**src/rtl/sparse_coo_mm_scheduler.sv**
```systemverilog
// Loads one job of COO entries for A and B, then walks every (A, B) pair and
// issues the index-matching ones (A.col == B.row) to the MAC, one per cycle.
module sparse_coo_mm_scheduler #(
  parameter int NNZ_MAX = 8,
  parameter int IDX_W   = 3,
  parameter int DATA_W  = 8,
  parameter int CNT_W   = $clog2(NNZ_MAX + 1),
  parameter int PCNT_W  = $clog2(NNZ_MAX * NNZ_MAX + 1)
) (
  input  logic              clk,
  input  logic              rst,
  input  logic              start,
  input  logic [CNT_W-1:0]  a_cnt,
  input  logic [CNT_W-1:0]  b_cnt,
  input  logic              ld_valid,
  output logic              ld_ready,
  input  logic [IDX_W-1:0]  ld_row,
  input  logic [IDX_W-1:0]  ld_col,
  input  logic [DATA_W-1:0] ld_data,
  output logic              iss_valid,
  input  logic              iss_ready,
  output logic [DATA_W-1:0] iss_a,
  output logic [DATA_W-1:0] iss_b,
  output logic [IDX_W-1:0]  iss_row,
  output logic [IDX_W-1:0]  iss_col,
  output logic              clear_acc,
  output logic              busy,
  output logic              done,
  output logic [PCNT_W-1:0] pair_cnt
);

  localparam int PTR_W = (NNZ_MAX > 1) ? $clog2(NNZ_MAX) : 1;

  typedef enum logic [2:0] {IDLE, LOAD_A, LOAD_B, SCAN, DONE} state_t;

  state_t state, state_nxt;

  logic [IDX_W-1:0]  a_row [NNZ_MAX];
  logic [IDX_W-1:0]  a_col [NNZ_MAX];
  logic [DATA_W-1:0] a_dat [NNZ_MAX];
  logic [IDX_W-1:0]  b_row [NNZ_MAX];
  logic [IDX_W-1:0]  b_col [NNZ_MAX];
  logic [DATA_W-1:0] b_dat [NNZ_MAX];

  logic [CNT_W-1:0] a_n, b_n;
  logic [PTR_W-1:0] ptr, i, j;

  logic [CNT_W-1:0] a_cnt_c, b_cnt_c;
  logic             ptr_last_a, ptr_last_b, i_last, j_last;
  logic             empty, match, advance, iss_fire;

  // Oversized requests are clamped to the storage depth.
  assign a_cnt_c = (a_cnt > CNT_W'(NNZ_MAX)) ? CNT_W'(NNZ_MAX) : a_cnt;
  assign b_cnt_c = (b_cnt > CNT_W'(NNZ_MAX)) ? CNT_W'(NNZ_MAX) : b_cnt;

  assign ptr_last_a = (CNT_W'(ptr) == a_n - CNT_W'(1));
  assign ptr_last_b = (CNT_W'(ptr) == b_n - CNT_W'(1));
  assign i_last     = (CNT_W'(i) == a_n - CNT_W'(1));
  assign j_last     = (CNT_W'(j) == b_n - CNT_W'(1));
  assign empty      = (a_n == '0) || (b_n == '0);
  assign match      = (a_col[i] == b_row[j]);
  assign advance    = !iss_valid || iss_ready;
  assign iss_fire   = iss_valid && iss_ready;

  // Payload is forced to zero when nothing is presented so reset shows all-zero outputs.
  assign iss_row = iss_valid ? a_row[i] : '0;
  assign iss_col = iss_valid ? b_col[j] : '0;
  assign iss_a   = iss_valid ? a_dat[i] : '0;
  assign iss_b   = iss_valid ? b_dat[j] : '0;

  always_ff @(posedge clk) begin
    // NOTE: sequential state uses non-blocking assignments so every register samples pre-edge values.
    if (rst) state <= IDLE;
    else     state <= state_nxt;
  end

  always_comb begin
    // NOTE: every output gets a default before the case so no path leaves one unassigned (no latches).
    state_nxt = state;
    ld_ready  = 1'b0;
    iss_valid = 1'b0;
    clear_acc = 1'b0;
    done      = 1'b0;
    busy      = (state != IDLE);
    case (state)
      IDLE: begin
        if (start && !rst) begin
          clear_acc = 1'b1;
          if (a_cnt_c != '0)      state_nxt = LOAD_A;
          else if (b_cnt_c != '0) state_nxt = LOAD_B;
          else                    state_nxt = SCAN;
        end
      end
      LOAD_A: begin
        ld_ready = 1'b1;
        if (ld_valid && ptr_last_a) state_nxt = (b_n != '0) ? LOAD_B : SCAN;
      end
      LOAD_B: begin
        ld_ready = 1'b1;
        if (ld_valid && ptr_last_b) state_nxt = SCAN;
      end
      SCAN: begin
        iss_valid = !empty && match;
        if (empty || ((!iss_valid || iss_ready) && i_last && j_last)) state_nxt = DONE;
      end
      DONE: begin
        done      = 1'b1;
        state_nxt = IDLE;
      end
      default: state_nxt = IDLE;
    endcase
  end

  always_ff @(posedge clk) begin
    if (rst) begin
      a_n      <= '0;
      b_n      <= '0;
      ptr      <= '0;
      i        <= '0;
      j        <= '0;
      pair_cnt <= '0;
    end else begin
      case (state)
        IDLE: begin
          if (start) begin
            a_n      <= a_cnt_c;
            b_n      <= b_cnt_c;
            ptr      <= '0;
            i        <= '0;
            j        <= '0;
            pair_cnt <= '0;
          end
        end
        LOAD_A: if (ld_valid) ptr <= ptr_last_a ? '0 : ptr + PTR_W'(1);
        LOAD_B: if (ld_valid) ptr <= ptr_last_b ? '0 : ptr + PTR_W'(1);
        SCAN: begin
          if (iss_fire) pair_cnt <= pair_cnt + PCNT_W'(1);
          // j is the inner index; indices hold under backpressure so the payload stays stable.
          if (!empty && advance) begin
            if (j_last) begin
              j <= '0;
              if (!i_last) i <= i + PTR_W'(1);
            end else begin
              j <= j + PTR_W'(1);
            end
          end
        end
        default: ;
      endcase
    end
  end

  // NOTE: entry storage has no reset; every slot read in SCAN was written during the load phase.
  always_ff @(posedge clk) begin
    if (state == LOAD_A && ld_valid) begin
      a_row[ptr] <= ld_row;
      a_col[ptr] <= ld_col;
      a_dat[ptr] <= ld_data;
    end
    if (state == LOAD_B && ld_valid) begin
      b_row[ptr] <= ld_row;
      b_col[ptr] <= ld_col;
      b_dat[ptr] <= ld_data;
    end
  end

endmodule

```
**config.mk**
```make
export PLATFORM = ihp-sg13g2
export DESIGN_NAME = sparse_coo_mm_scheduler
export DESIGN_NICKNAME = d
export VERILOG_FILES = /design/src/rtl/sparse_coo_mm_scheduler.sv
export SDC_FILE = /design/constraint.sdc
export NUM_CORES = 1
export LEC_CHECK = 0
export BUFFER_PORTS_ARGS = -buffer_cell sg13g2_buf_2
export CAP_MARGIN = 10
export CORE_UTILIZATION = 30
export DETAILED_ROUTE_END_ITERATION = 8
export SKIP_CTS_REPAIR_TIMING = 1
export SYNTH_ARGS = -nofsm -noshare
export SYNTH_HDL_FRONTEND = slang
export SYNTH_SLANG_ARGS = --single-unit
```
**constraint.sdc**
```tcl
create_clock -name clk -period 2.2 [get_ports clk]
set_input_delay 0.11 -clock clk [delete_from_list [all_inputs] [get_ports clk]]
set_output_delay 0.11 -clock clk [all_outputs]
set_load 0.005 [all_outputs]
```
# Yosys cells after proc, flatten, opt, wreduce, memory -nomap -nowiden
# Memory sizes are Yosys's and may differ from the RTL's. A register that Yosys moved wholly into a read port is not among the register bits.
# Index checks and enable logic that the tools add are counted.
[classes] add_sub_neg=6 order_cmp=2 n_eq_ne=20 muxes=51 reduce_logical=34
[ops] op="3-bit two-way mux" n=28
[ops] op="2-bit inequality test (second input constant)" n=11
[ops] op="3-bit by 4-bit == test with 1-bit output" n=4
[ops] op="8-bit two-way mux" n=2
[ops] op="7-bit two-way mux" n=2
[ops] op="7-bit one-hot mux with 2 select lines" n=1
[ops] op="3-bit one-hot mux with 2 select lines" n=2
[ops] op="3-bit one-hot mux with 4 select lines" n=1
[ops] op="4-bit nonzero test" n=3
[ops] op="1-bit two-way mux" n=11
[ops] op="1-bit logical AND" n=10
[ops] op="3-bit by 1-bit adder with 3-bit output (second input constant)" n=3
[ops] op="3-bit one-hot mux with 3 select lines" n=1
[ops] op="4-bit greater-than comparator (second input constant)" n=2
[ops] op="4-bit logical NOT" n=2
[ops] op="4-bit two-way mux" n=2
[ops] op="4-bit AND reduction" n=2
[ops] op="4-bit by 1-bit subtractor with 4-bit output (second input constant)" n=2
[ops] op="7-bit by 1-bit adder with 7-bit output (second input constant)" n=1
[ops] op="3-bit by 2-bit == test with 1-bit output (second input constant)" n=2
[ops] op="3-bit AND reduction" n=2
[ops] op="3-bit nonzero test" n=2
[ops] op="5-bit AND reduction" n=1
[ops] op="1-bit logical NOT" n=4
[ops] op="other kinds (9)" n=12
[word_totals] ff_bits=27 ram_bits=224 out_inout_bits=34 n_memories=6
[memory_table] memory="a_dat" words=8 word_bits=8 read_ports=1 rd_clocked_by_memory_dff=1 wr=1 line_no="40" source="logic [DATA_W-1:0] a_dat [NNZ_MAX];"
[memory_table] memory="b_dat" words=8 word_bits=8 read_ports=1 rd_clocked_by_memory_dff=1 wr=1 line_no="43" source="logic [DATA_W-1:0] b_dat [NNZ_MAX];"
[memory_table] memory="a_col" words=8 word_bits=3 read_ports=1 rd_clocked_by_memory_dff=1 wr=1 line_no="39" source="logic [IDX_W-1:0] a_col [NNZ_MAX];"
[memory_table] memory="a_row" words=8 word_bits=3 read_ports=1 rd_clocked_by_memory_dff=1 wr=1 line_no="38" source="logic [IDX_W-1:0] a_row [NNZ_MAX];"
[memory_table] memory="b_col" words=8 word_bits=3 read_ports=1 rd_clocked_by_memory_dff=1 wr=1 line_no="42" source="logic [IDX_W-1:0] b_col [NNZ_MAX];"
[memory_table] memory="b_row" words=8 word_bits=3 read_ports=1 rd_clocked_by_memory_dff=1 wr=1 line_no="41" source="logic [IDX_W-1:0] b_row [NNZ_MAX];"

# Logic depth before layout (Yosys ltp)
# Gate-level depths: netlist (run 1).
[logic_depth] word_depth=12 ltp_mapped=9 depth_no_buf=7

# Worst setup path before layout (run 1)
# OpenSTA, ideal clock, no wires.
[synth_timing] kind="register -> register" start="register (tool-made name)" end="register pair_cnt[1]" setup_time_ps=126 t_arrival_ps=1349 required_time_ps=2074 slack_ps=725 stages_incl_launch_ff=9 path_cell_list="dfrbpq_1 > buf_16 > mux4_1 > mux2_1 > xor2_1 > nor4_2 > nor2_2 > o21ai_1 > a21oi_1"
[synth_rtl] element="end signal: assignment" line_no="137" source="if (iss_fire) pair_cnt <= pair_cnt + PCNT_W'(1);"
[synth_rtl] element="end: declaration" line_no="29" source="output logic [PCNT_W-1:0] pair_cnt"

==> flow_summary.json, run 1 <==
{
  "setup_ws_ps": 165,
  "seq_area_frac_synth": 0.560,
  "rsz0062_at_grt": "no",
  "antenna_found_initial": 0,
  "status": "completed",
  "hold_class": "in2reg",
  "grt_max_degree": 9,
  "yosys.area.top_type_share": 0.560,
  "drv_cap": 0,
  "grt_pass1_vias": 8506,
  "wl_metal3_um": 18700,
  "skew_ps": 11.7,
  "grt_usage": 0.0538,
  "cpMostUsedCell": "buf_1",
  "layout-drive-gt1-share": 0.101,
  "final_cells": 1322,
  "hold_violations": 0,
  "multi_input_area_mm2": 0.00895,
  "drt-metal2-wl_um": 19700,
  "wirelength_um": 38900,
  "setup_viol": 0,
  "register_area_mm2": 0.0126,
  "synth_commonest_cells": "257 x dfrbpq_1, 232 x mux2_1, 66 x buf_1",
  "die-area_mm2": 0.0953,
  "nWellTaps": 0,
  "path_max_fanout": 6,
  "wl_per_cell_um": 29.4,
  "place_congestion": 0.488,
  "dp_hpwl_um": 29200,
  "ys_ff_latch": 257,
  "peakVddDrop_mv": 5.35,
  "cp.required_ps": 2090,
  "end_kind": "output port",
  "crit_slowest_cell": "dfrbpq_1",
  "wl_metal4_um": 499,
  "core_mm2": 0.0743,
  "grt_overflow": 0,
  "nFillCells": 4487,
  "num_rows": 72,
  "maxSlewHeadroom": 0.824,
  "dp.cells": 1255,
  "clk_path_buf_depth": 3,
  "fmax_mhz": 491,
  "syn_to_final_growth_pct": 20.9,
  "critical_path.max_stage_delay_ps": 300,
  "portBuffers": 60,
  "startpoint_type": "register",
  "pre_cts_slack_ps": 270,
  "netlist-cell-type-count": 34,
  "tns_ps": 0,
  "path_clk_slew_ps": 30,
  "h-tree-depth": 3,
  "critPathBufInv": 4,
  "cts_made_buffers": 42,
  "drc": 0,
  "path_delay_family": "buffers and inverters",
  "die_h_um": 309,
  "n_antenna_cell": 0,
  "drv_slew": 0,
  "cts.sinks": 257,
  "antenna_left": 0,
  "initial_core_util": 0.302,
  "nets": 1342,
  "synth_area_per_cell_um2": 24.1,
  "synthFlopType": "dfrbpq_1",
  "fin_crit_ps": 2030,
  "cp_data_arrival_time_ps": 1920,
  "drv_fanout": 0,
  "vias": 7599,
  "grt_pass1_wl_um": 60100,
  "crit_chain": "buf_1 -> mux2_1 -> xor2_1 -> nor3_1 -> nand2_2 -> buf_8 -> buf_1 -> nor2_1 -> buf_2",
  "cts_root_buf": "buf_8",
  "final_util": 0.366,
  "path_class": "reg2out",
  "clock_latency_ps": 310,
  "io_pins": 61,
  "first_pass_iters": 4,
  "netlist_area_mm2": 0.0225,
  "holdWs_ps": 26.8,
  "via_per_inst": 5.75,
  "total_leakage_power_nw": 3120,
  "worst_pin_slew_ps": 442,
  "fin_crit_sh": 0.925,
  "synth_area_leaders": "dfrbpq_1 56%, mux2_1 19%, mux4_1 9.5%, buf_1 2.1%, a21oi_1 2.0%",
  "die_w_um": 309,
  "yosysMostFrequentCell": "dfrbpq_1",
  "cts_tree": "built",
  "syn-instance-count": 932,
  "yosysTopAreaCell": "dfrbpq_1",
  "drtIter0Drc": 229,
  "p_per_area_mw_per_mm2": 482,
  "yosysWarnings": 1
}
## power breakdown
group	switching (mW)	internal [mW]	total, mW
clock network	1.44	3.00	4.44
logic	0.627	0.788	1.42
registers	0.208	7.03	7.24
## cells by family after synthesis
family | count (synthesis) | share of synthesized area
other | 1 | 0.000323
flip-flops | 257 | 0.560
multiplexers | 288 | 0.282
AND/OR/NAND/NOR | 190 | 0.0759
AO/OA/AOI/OAI | 78 | 0.0328
XOR/XNOR | 11 | 0.00710
buffers and inverters | 107 | 0.0416
## path summary, 6_finish.rpt
kind | from | endpoint | slack, ps | cells past startpoint
worst max register to register | register | j[2] | 340 | 8
worst min-delay path | ld_data[5] | a_dat[7][5] | 30 | 2
worst max-delay path | register | iss_b[7] | 170 | 9
worst min register to register | b_dat[7][3] | b_dat[7][3] | 310 | 1
## sequential cells by signal, summed over array words and instances, names as in the netlist, named ones only
register	count
b_row	24
a_dat	64
a_col	24
j	3
i	3
b_dat	64
pair_cnt	7
state	3
a_n	4
b_col	24
a_row	24
ptr	3
b_n	4
## cells in the final DEF, fill, tap and decap left out, types with 2 or more instances in the layout
cell type	n
inv_1	13
nand2_1	27
xnor2_1	7
a221oi_1	2
nor3_2	5
or3_1	2
mux4_1	56
nand2b_1	6
a21oi_1	50
nand3b_1	13
buf_2	67
xor2_1	4
dfrbpq_1	257
nand3_1	6
nor3_1	17
mux2_1	232
nor4_1	8
or4_1	2
a22oi_1	8
and2_1	7
nor2_1	58
buf_16	41
buf_4	3
buf_1	89
o21ai_1	17
nor2b_1	31
nand4_1	3
buf_8	13
dlygate4sd3_1	15
tiehi	257
## layer usage
metal | vias up | share of wire | GRT usage
Metal5 | - | 0 | 0
Metal4 | 0 | 0.013 | 0.000534
Metal3 | 67 | 0.48 | 0.0971
Metal2 | 3417 | 0.51 | 0.119
Metal1 | 4115 | - | -
## metrics by stage
step / area, µm² / power [mW]
floorplan: 24300 / 8.34
global placement: 24800 / 8.66
detailed placement: 24800 / 8.69
CTS: 26900 / 13.2
global route: 27200 / 13.5
finish: 27200 / 13.1
## area by class of cell
cell class,count,share of cell area
Inverter,12,0.00240
Clock buffer,50,0.0762
Sequential cell,257,0.463
Tie cell,257,0.0686
Multi-Input combinational cell,567,0.329
Timing Repair Buffer,178,0.0602
Clock inverter,1,0.000200
## worst reg2reg max path: cells and delay by family (launching register included)
| family | cells | stage delay (ps) |
|---|---|---|
| simple gates | 1 | 290 |
| mux | 1 | 230 |
| xor+xnor | 1 | 140 |
| buf+inv | 2 | 410 |
| compound gates | 3 | 350 |
| flops | 1 | 300 |
(Power assumes the default switching activity.)
==> inputs of run 2 (changes only) <==
--- a/config.mk
+++ b/config.mk
@@ -8,6 +8,7 @@
 export BUFFER_PORTS_ARGS = -buffer_cell sg13g2_buf_2
 export CAP_MARGIN = 10
 export CORE_UTILIZATION = 30
+export CTS_BUF_LIST = sg13g2_buf_4
 export DETAILED_ROUTE_END_ITERATION = 8
 export SKIP_CTS_REPAIR_TIMING = 1
 export SYNTH_ARGS = -nofsm -noshare
==> run 2 against run 1 <==
Via count is 1.6% higher. Combinational power barely moved. Largest cell class unchanged. Maximum frequency is 0.15% higher. Die area stayed put. Non-clock buffer count increased by 9. Worst hold slack gained 37 ps. Count of clock-buffer cells in the layout rose by 7. Power decreased by 18%. First-iteration DRC count increased by 7.4%.
==> flow_summary.json, run 2 (synthesized netlist as in run 1, its figures left out) <==
{
  "status": "completed",
  "first_pass_iters": 4,
  "skew_ps": 25.2,
  "fmax_mhz": 492,
  "final_cells": 1354,
  "nWellTaps": 0,
  "grt_max_degree": 9,
  "die_w_um": 309,
  "multi_input_area_mm2": 0.00895,
  "antenna_found_initial": 0,
  "final_cell_mix": "257 x tiehi, 253 x dfrbpq_1, 232 x mux2_1",
  "place_congestion": 0.488,
  "cts_tree": "built",
  "maxSlewHeadroom": 0.825,
  "antenna_left": 0,
  "wirelength_um": 38900,
  "n_antenna_cell": 0,
  "num_rows": 72,
  "netSwitchingFraction": 0.182,
  "register_area_mm2": 0.0126,
  "end_kind": "output port",
  "worst_pin_slew_ps": 439,
  "drv_cap": 0,
  "die_h_um": 309,
  "power_frac_comb": 0.133,
  "p_int_mw": 8.78,
  "cp.required_ps": 2090,
  "rsz0062_at_grt": "no",
  "h-tree-depth": 3,
  "pre_cts_slack_ps": 270,
  "finalPower_mw": 10.7,
  "drv_slew": 0,
  "tns_ps": 0,
  "via_per_inst": 5.70,
  "grt_overflow": 0,
  "syn_to_final_growth_pct": 16.6,
  "layout-drive-gt1-share": 0.114,
  "wl_metal4_um": 213,
  "cts_root_buf": "buf_4",
  "total_leakage_power_nw": 3130,
  "path_class": "reg2out",
  "nFillCells": 4613,
  "cp_data_arrival_time_ps": 1920,
  "fin_crit_sh": 0.923,
  "dp.cells": 1255,
  "cts.sinks": 257,
  "clock_latency_ps": 410,
  "die-area_mm2": 0.0953,
  "setup_viol": 0,
  "p_per_area_mw_per_mm2": 410,
  "portBuffers": 60,
  "dp_hpwl_um": 29200,
  "seqPwrFrac": 0.671,
  "path_max_fanout": 7,
  "drtIter0Drc": 246,
  "topRoutingLayerUsed": "Metal4",
  "setup_ws_ps": 168,
  "reg.largest.list": "a_dat: 64 flops, b_dat: 64 flops",
  "p_sw_mw": 1.96,
  "grt_usage": 0.0536,
  "hold_violations": 0,
  "r2r_slack_ps": 440,
  "wl_per_cell_um": 28.7,
  "fin_crit_ps": 2030,
  "hold_class": "in2reg",
  "initial_core_util": 0.302,
  "clk_path_buf_depth": 3,
  "core_mm2": 0.0743,
  "io_pins": 61,
  "wl_metal3_um": 18700,
  "peakVddDrop_mv": 4.78,
  "drc": 0,
  "path_clk_slew_ps": 50,
  "drv_fanout": 0,
  "layout_commonest_cell": "tiehi",
  "startpoint_type": "register",
  "grt_pass1_wl_um": 59900,
  "cts_made_buffers": 54,
  "vias": 7719,
  "p_clk_frac": 0.196,
  "drt-metal2-wl_um": 20000,
  "nets": 1363,
  "grt_pass1_vias": 8585
}
[run 2: cell types whose count changed in the layout (fill, tap and decap cells not counted), sizes merged]
| cell | delta |
|---|---|
| inv | +16 |
| dlygate4sd3 | +9 |
| buf | +7 |
[run 2: worst max-delay path, stage by stage, from the launching register on]
cell	delay, ps
dfrbpq_2	290
mux4_1	260
mux2_1	120
xor2_1	140
nor3_1	160
nand2_2	90
buf_8	110
buf_1	130
nor2_1	110
buf_2	100
[run 2: per-stage QoR]
stage / hold WS [ps] / instance area [µm²] / utilization
finish: 63.8 / 26200 / 0.353
global route: 29.4 / 26200 / 0.353
CTS: -163 / 25800 / 0.347
detailed placement: 275 / 24800 / 0.334
global placement: 276 / 24800 / 0.334
floorplan: 216 / 24300 / -
[run 2: metal layers]
metal / vias to the layer above / global-route usage
Metal1: 4165 / -
Metal2: 3507 / 0.119
Metal3: 47 / 0.0965
Metal4: 0 / 0.000133
Metal5: - / 0
[run 2: worst paths after layout]
path | startpoint | end | depth (start not counted)
hold / removal | start | state[1] | 5
setup reg to reg | state[1] | b_dat[3][6] | 5
hold reg to reg | b_dat[2][4] | b_dat[2][4] | 1
setup / recovery | register | iss_b[7] | 9
[run 2: final cells by class]
cell class,instances,area share
multi-input combinational,567,0.342
sequential,257,0.481
tie,257,0.0712
timing repair buffer,187,0.0686
clock buffer,57,0.0316
inverter,12,0.00249
clock inverter,17,0.00395
[run 2: power by group through the flow]
stage                     combinational (mW)  sequential (mW)  clock, mW
after global placement                  1.38             7.28          0
after floorplan                         1.16             7.18          0
after detailed placement                1.39             7.29          0
after global routing                    1.58             7.24       2.32
final                                   1.43             7.21       2.10
after CTS                               1.40             7.21       2.14
==> inputs of run 3 (changes only) <==
--- a/config.mk
+++ b/config.mk
@@ -5,11 +5,13 @@
 export SDC_FILE = /design/constraint.sdc
 export NUM_CORES = 1
 export LEC_CHECK = 0
+export ABC_AREA = 1
 export BUFFER_PORTS_ARGS = -buffer_cell sg13g2_buf_2
 export CAP_MARGIN = 10
-export CORE_UTILIZATION = 30
+export CORE_UTILIZATION = 65
 export CTS_BUF_LIST = sg13g2_buf_4
 export DETAILED_ROUTE_END_ITERATION = 8
+export PLACE_DENSITY = 0.87
 export SKIP_CTS_REPAIR_TIMING = 1
 export SYNTH_ARGS = -nofsm -noshare
 export SYNTH_HDL_FRONTEND = slang
==> run 3 against run 2 <==
Clock skew down 5.5 ps. Routed wire length up 21%. Sequential power up 10%. Combinational power up 85%. Largest cell class unchanged. Highest routed layer is now Metal5.
==> flow_summary.json, run 3 <==
{
  "end_kind": "output port",
  "grt.metal2_usage": 0.313,
  "synth_area_per_cell_um2": 15.0,
  "dp_hpwl_um": 36300,
  "yosys.area.top_type_share": 0.533,
  "first_pass_iters": 4,
  "vias": 11800,
  "io_pins": 61,
  "ys_ff_latch": 257,
  "cts_made_buffers": 53,
  "drv_slew": 0,
  "yosysTopAreaCell": "dfrbpq_1",
  "clk_path_buf_depth": 3,
  "core_mm2": 0.0359,
  "setup_viol": 0,
  "path_max_fanout": 8,
  "r2r_slack_ps": 390,
  "pre_cts_slack_ps": 288,
  "die-area_mm2": 0.0509,
  "cp_data_arrival_time_ps": 1970,
  "cts_root_buf": "buf_4",
  "fin_crit_sh": 0.946,
  "netlist-cell-type-count": 32,
  "via_per_inst": 5.76,
  "cts_tree": "built",
  "syn-instance-count": 1576,
  "synth_commonest_cells": "257 x dfrbpq_1, 239 x a21oi_1, 221 x o21ai_1",
  "grt_usage": 0.121,
  "cp.required_ps": 2090,
  "dpl_cell_area_mm2": 0.0260,
  "startpoint_type": "register",
  "path_class": "reg2out",
  "synth_area_leaders": "dfrbpq_1 53%, a21oi_1 9.2%, o21ai_1 8.5%, nand2_1 6.7%, nor2_1 4.6%",
  "fin_crit_ps": 2080,
  "peakVddDrop_mv": 7.22,
  "grt.busiest_layer": "Metal2",
  "final_cell_mix": "257 x tiehi, 256 x dfrbpq_1, 239 x a21oi_1",
  "h-tree-depth": 3,
  "fmax_mhz": 481,
  "worst_pin_slew_ps": 544,
  "rr_worst_depth": 15,
  "synth_compound_area_frac": 0.178,
  "whs_path_depth": 3,
  "yosysWarnings": 1,
  "synthMuxAreaShare": 0,
  "finalPower_mw": 12.7,
  "syn_to_final_growth_pct": 16.2,
  "wl_per_cell_um": 23.1,
  "antenna_left": 0,
  "wirelength_um": 47200,
  "seq_area_frac_synth": 0.533,
  "antenna_found_initial": 0,
  "maxSlewHeadroom": 0.783,
  "path_clk_slew_ps": 50,
  "p_per_area_mw_per_mm2": 464,
  "yosysMostFrequentCell": "dfrbpq_1",
  "synthFlopType": "dfrbpq_1",
  "num_rows": 50,
  "drv_cap": 0,
  "drc": 0,
  "synth_xor_area_frac": 0.0117,
  "reg.largest.list": "a_dat: 64 flops, b_dat: 64 flops",
  "nWellTaps": 0,
  "skew_ps": 19.7,
  "min_from": "ld_data[7]",
  "synth_comb_area_leader": "simple AND/OR/NAND/NOR gates",
  "n_antenna_cell": 0,
  "setup_ws_ps": 120,
  "grt_overflow": 0,
  "final_area_mm2": 0.0275,
  "die_w_um": 226,
  "grt_pass1_wl_um": 74000,
  "synth-simple-area-share": 0.182,
  "portBuffers": 60,
  "holdWs_ps": 64.8,
  "grt_pass1_vias": 11400,
  "grt_max_degree": 9,
  "layout-drive-gt1-share": 0.0946,
  "hold_violations": 0,
  "die_h_um": 226,
  "nets": 2039,
  "drv_fanout": 0,
  "use_metal4": 0.00810,
  "total_leakage_power_nw": 689,
  "use_metal3": 0.178,
  "cts.sinks": 257,
  "drtIter0Drc": 845,
  "netlist_area_mm2": 0.0236,
  "holdPathEnd": "a_dat[1][7]",
  "initial_core_util": 0.658,
  "hold_class": "in2reg",
  "status": "completed",
  "place_congestion": 0.520,
  "layout_commonest_cell": "tiehi",
  "clock_latency_ps": 390,
  "nFillCells": 1519
}
-- run 3: critical path, stage by stage (launching register included) --
cell      delay [ps]
dfrbpq_1         270
buf_1            190
nor2_1            70
nor2b_1           70
nand2_1          100
nand3_1           70
nand2_1           60
nand2_1           40
nand2_1           70
nor2b_2           60
and2_2           120
nand2_2           60
buf_8            100
buf_1             70
a21oi_1          120
buf_2            110
-- run 3: through the flow --
step | util | instances | setup TNS (ps)
5_1_grt | 0.764 | 2041 | -141
6_report | 0.764 | 2041 | 0
4_1_cts | 0.752 | 2016 | -2070
3_3_place_gp | 0.724 | 1930 | 0
3_5_place_dp | 0.724 | 1932 | 0
2_1_floorplan | - | 1832 | 0
-- run 3: cells by family (layout without fill, tap and decap cells) --
| family | after synthesis | after routing |
|---|---|---|
| other | 1 | 257 |
| xor gates and xnor gates | 19 | 19 |
| and+or+nand+nor | 537 | 537 |
| AOI/OAI and AO/OA | 463 | 463 |
| buffers and inverters | 299 | 508 |
| DFF | 257 | 257 |
-- run 3: worst max path at each step --
stage	endpoint	slack, ps	cells after the start
5_1_grt	iss_a[3]	-30	15
4_1_cts	iss_a[3]	-140	13
3_5_place_dp	iss_a[3]	290	13
2_1_floorplan	pair_cnt[2]	850	16
6_report	iss_col[0]	120	15
3_3_place_gp	iss_a[0]	350	13
-- run 3: area by class of cell --
| cell class | instances | area, µm² | share of cell area |
|---|---|---|---|
| Clock buffer | 57 | 827 | 0.0301 |
| Inverter | 181 | 1020 | 0.0371 |
| Tie cell | 257 | 1870 | 0.0679 |
| Clock inverter | 27 | 163 | 0.00595 |
| Sequential cell | 257 | 12600 | 0.459 |
| Multi-Input combinational cell | 1019 | 8800 | 0.320 |
| Timing Repair Buffer | 243 | 2200 | 0.0800 |
-- run 3: per-layer routing --
| metal | wire length, µm | up-vias | share of wire |
|---|---|---|---|
| Metal1 | - | 5968 | - |
| Metal2 | 24600 | 5338 | 0.52 |
| Metal3 | 19400 | 439 | 0.41 |
| Metal4 | 3160 | 9 | 0.067 |
| Metal5 | 35 | - | 0.00074 |
-- run 3: report_power, final --
part / switching (mW) / internal [mW]
clock: 1.15 / 0.996
combinational: 1.63 / 1.01
sequential: 0.356 / 7.59
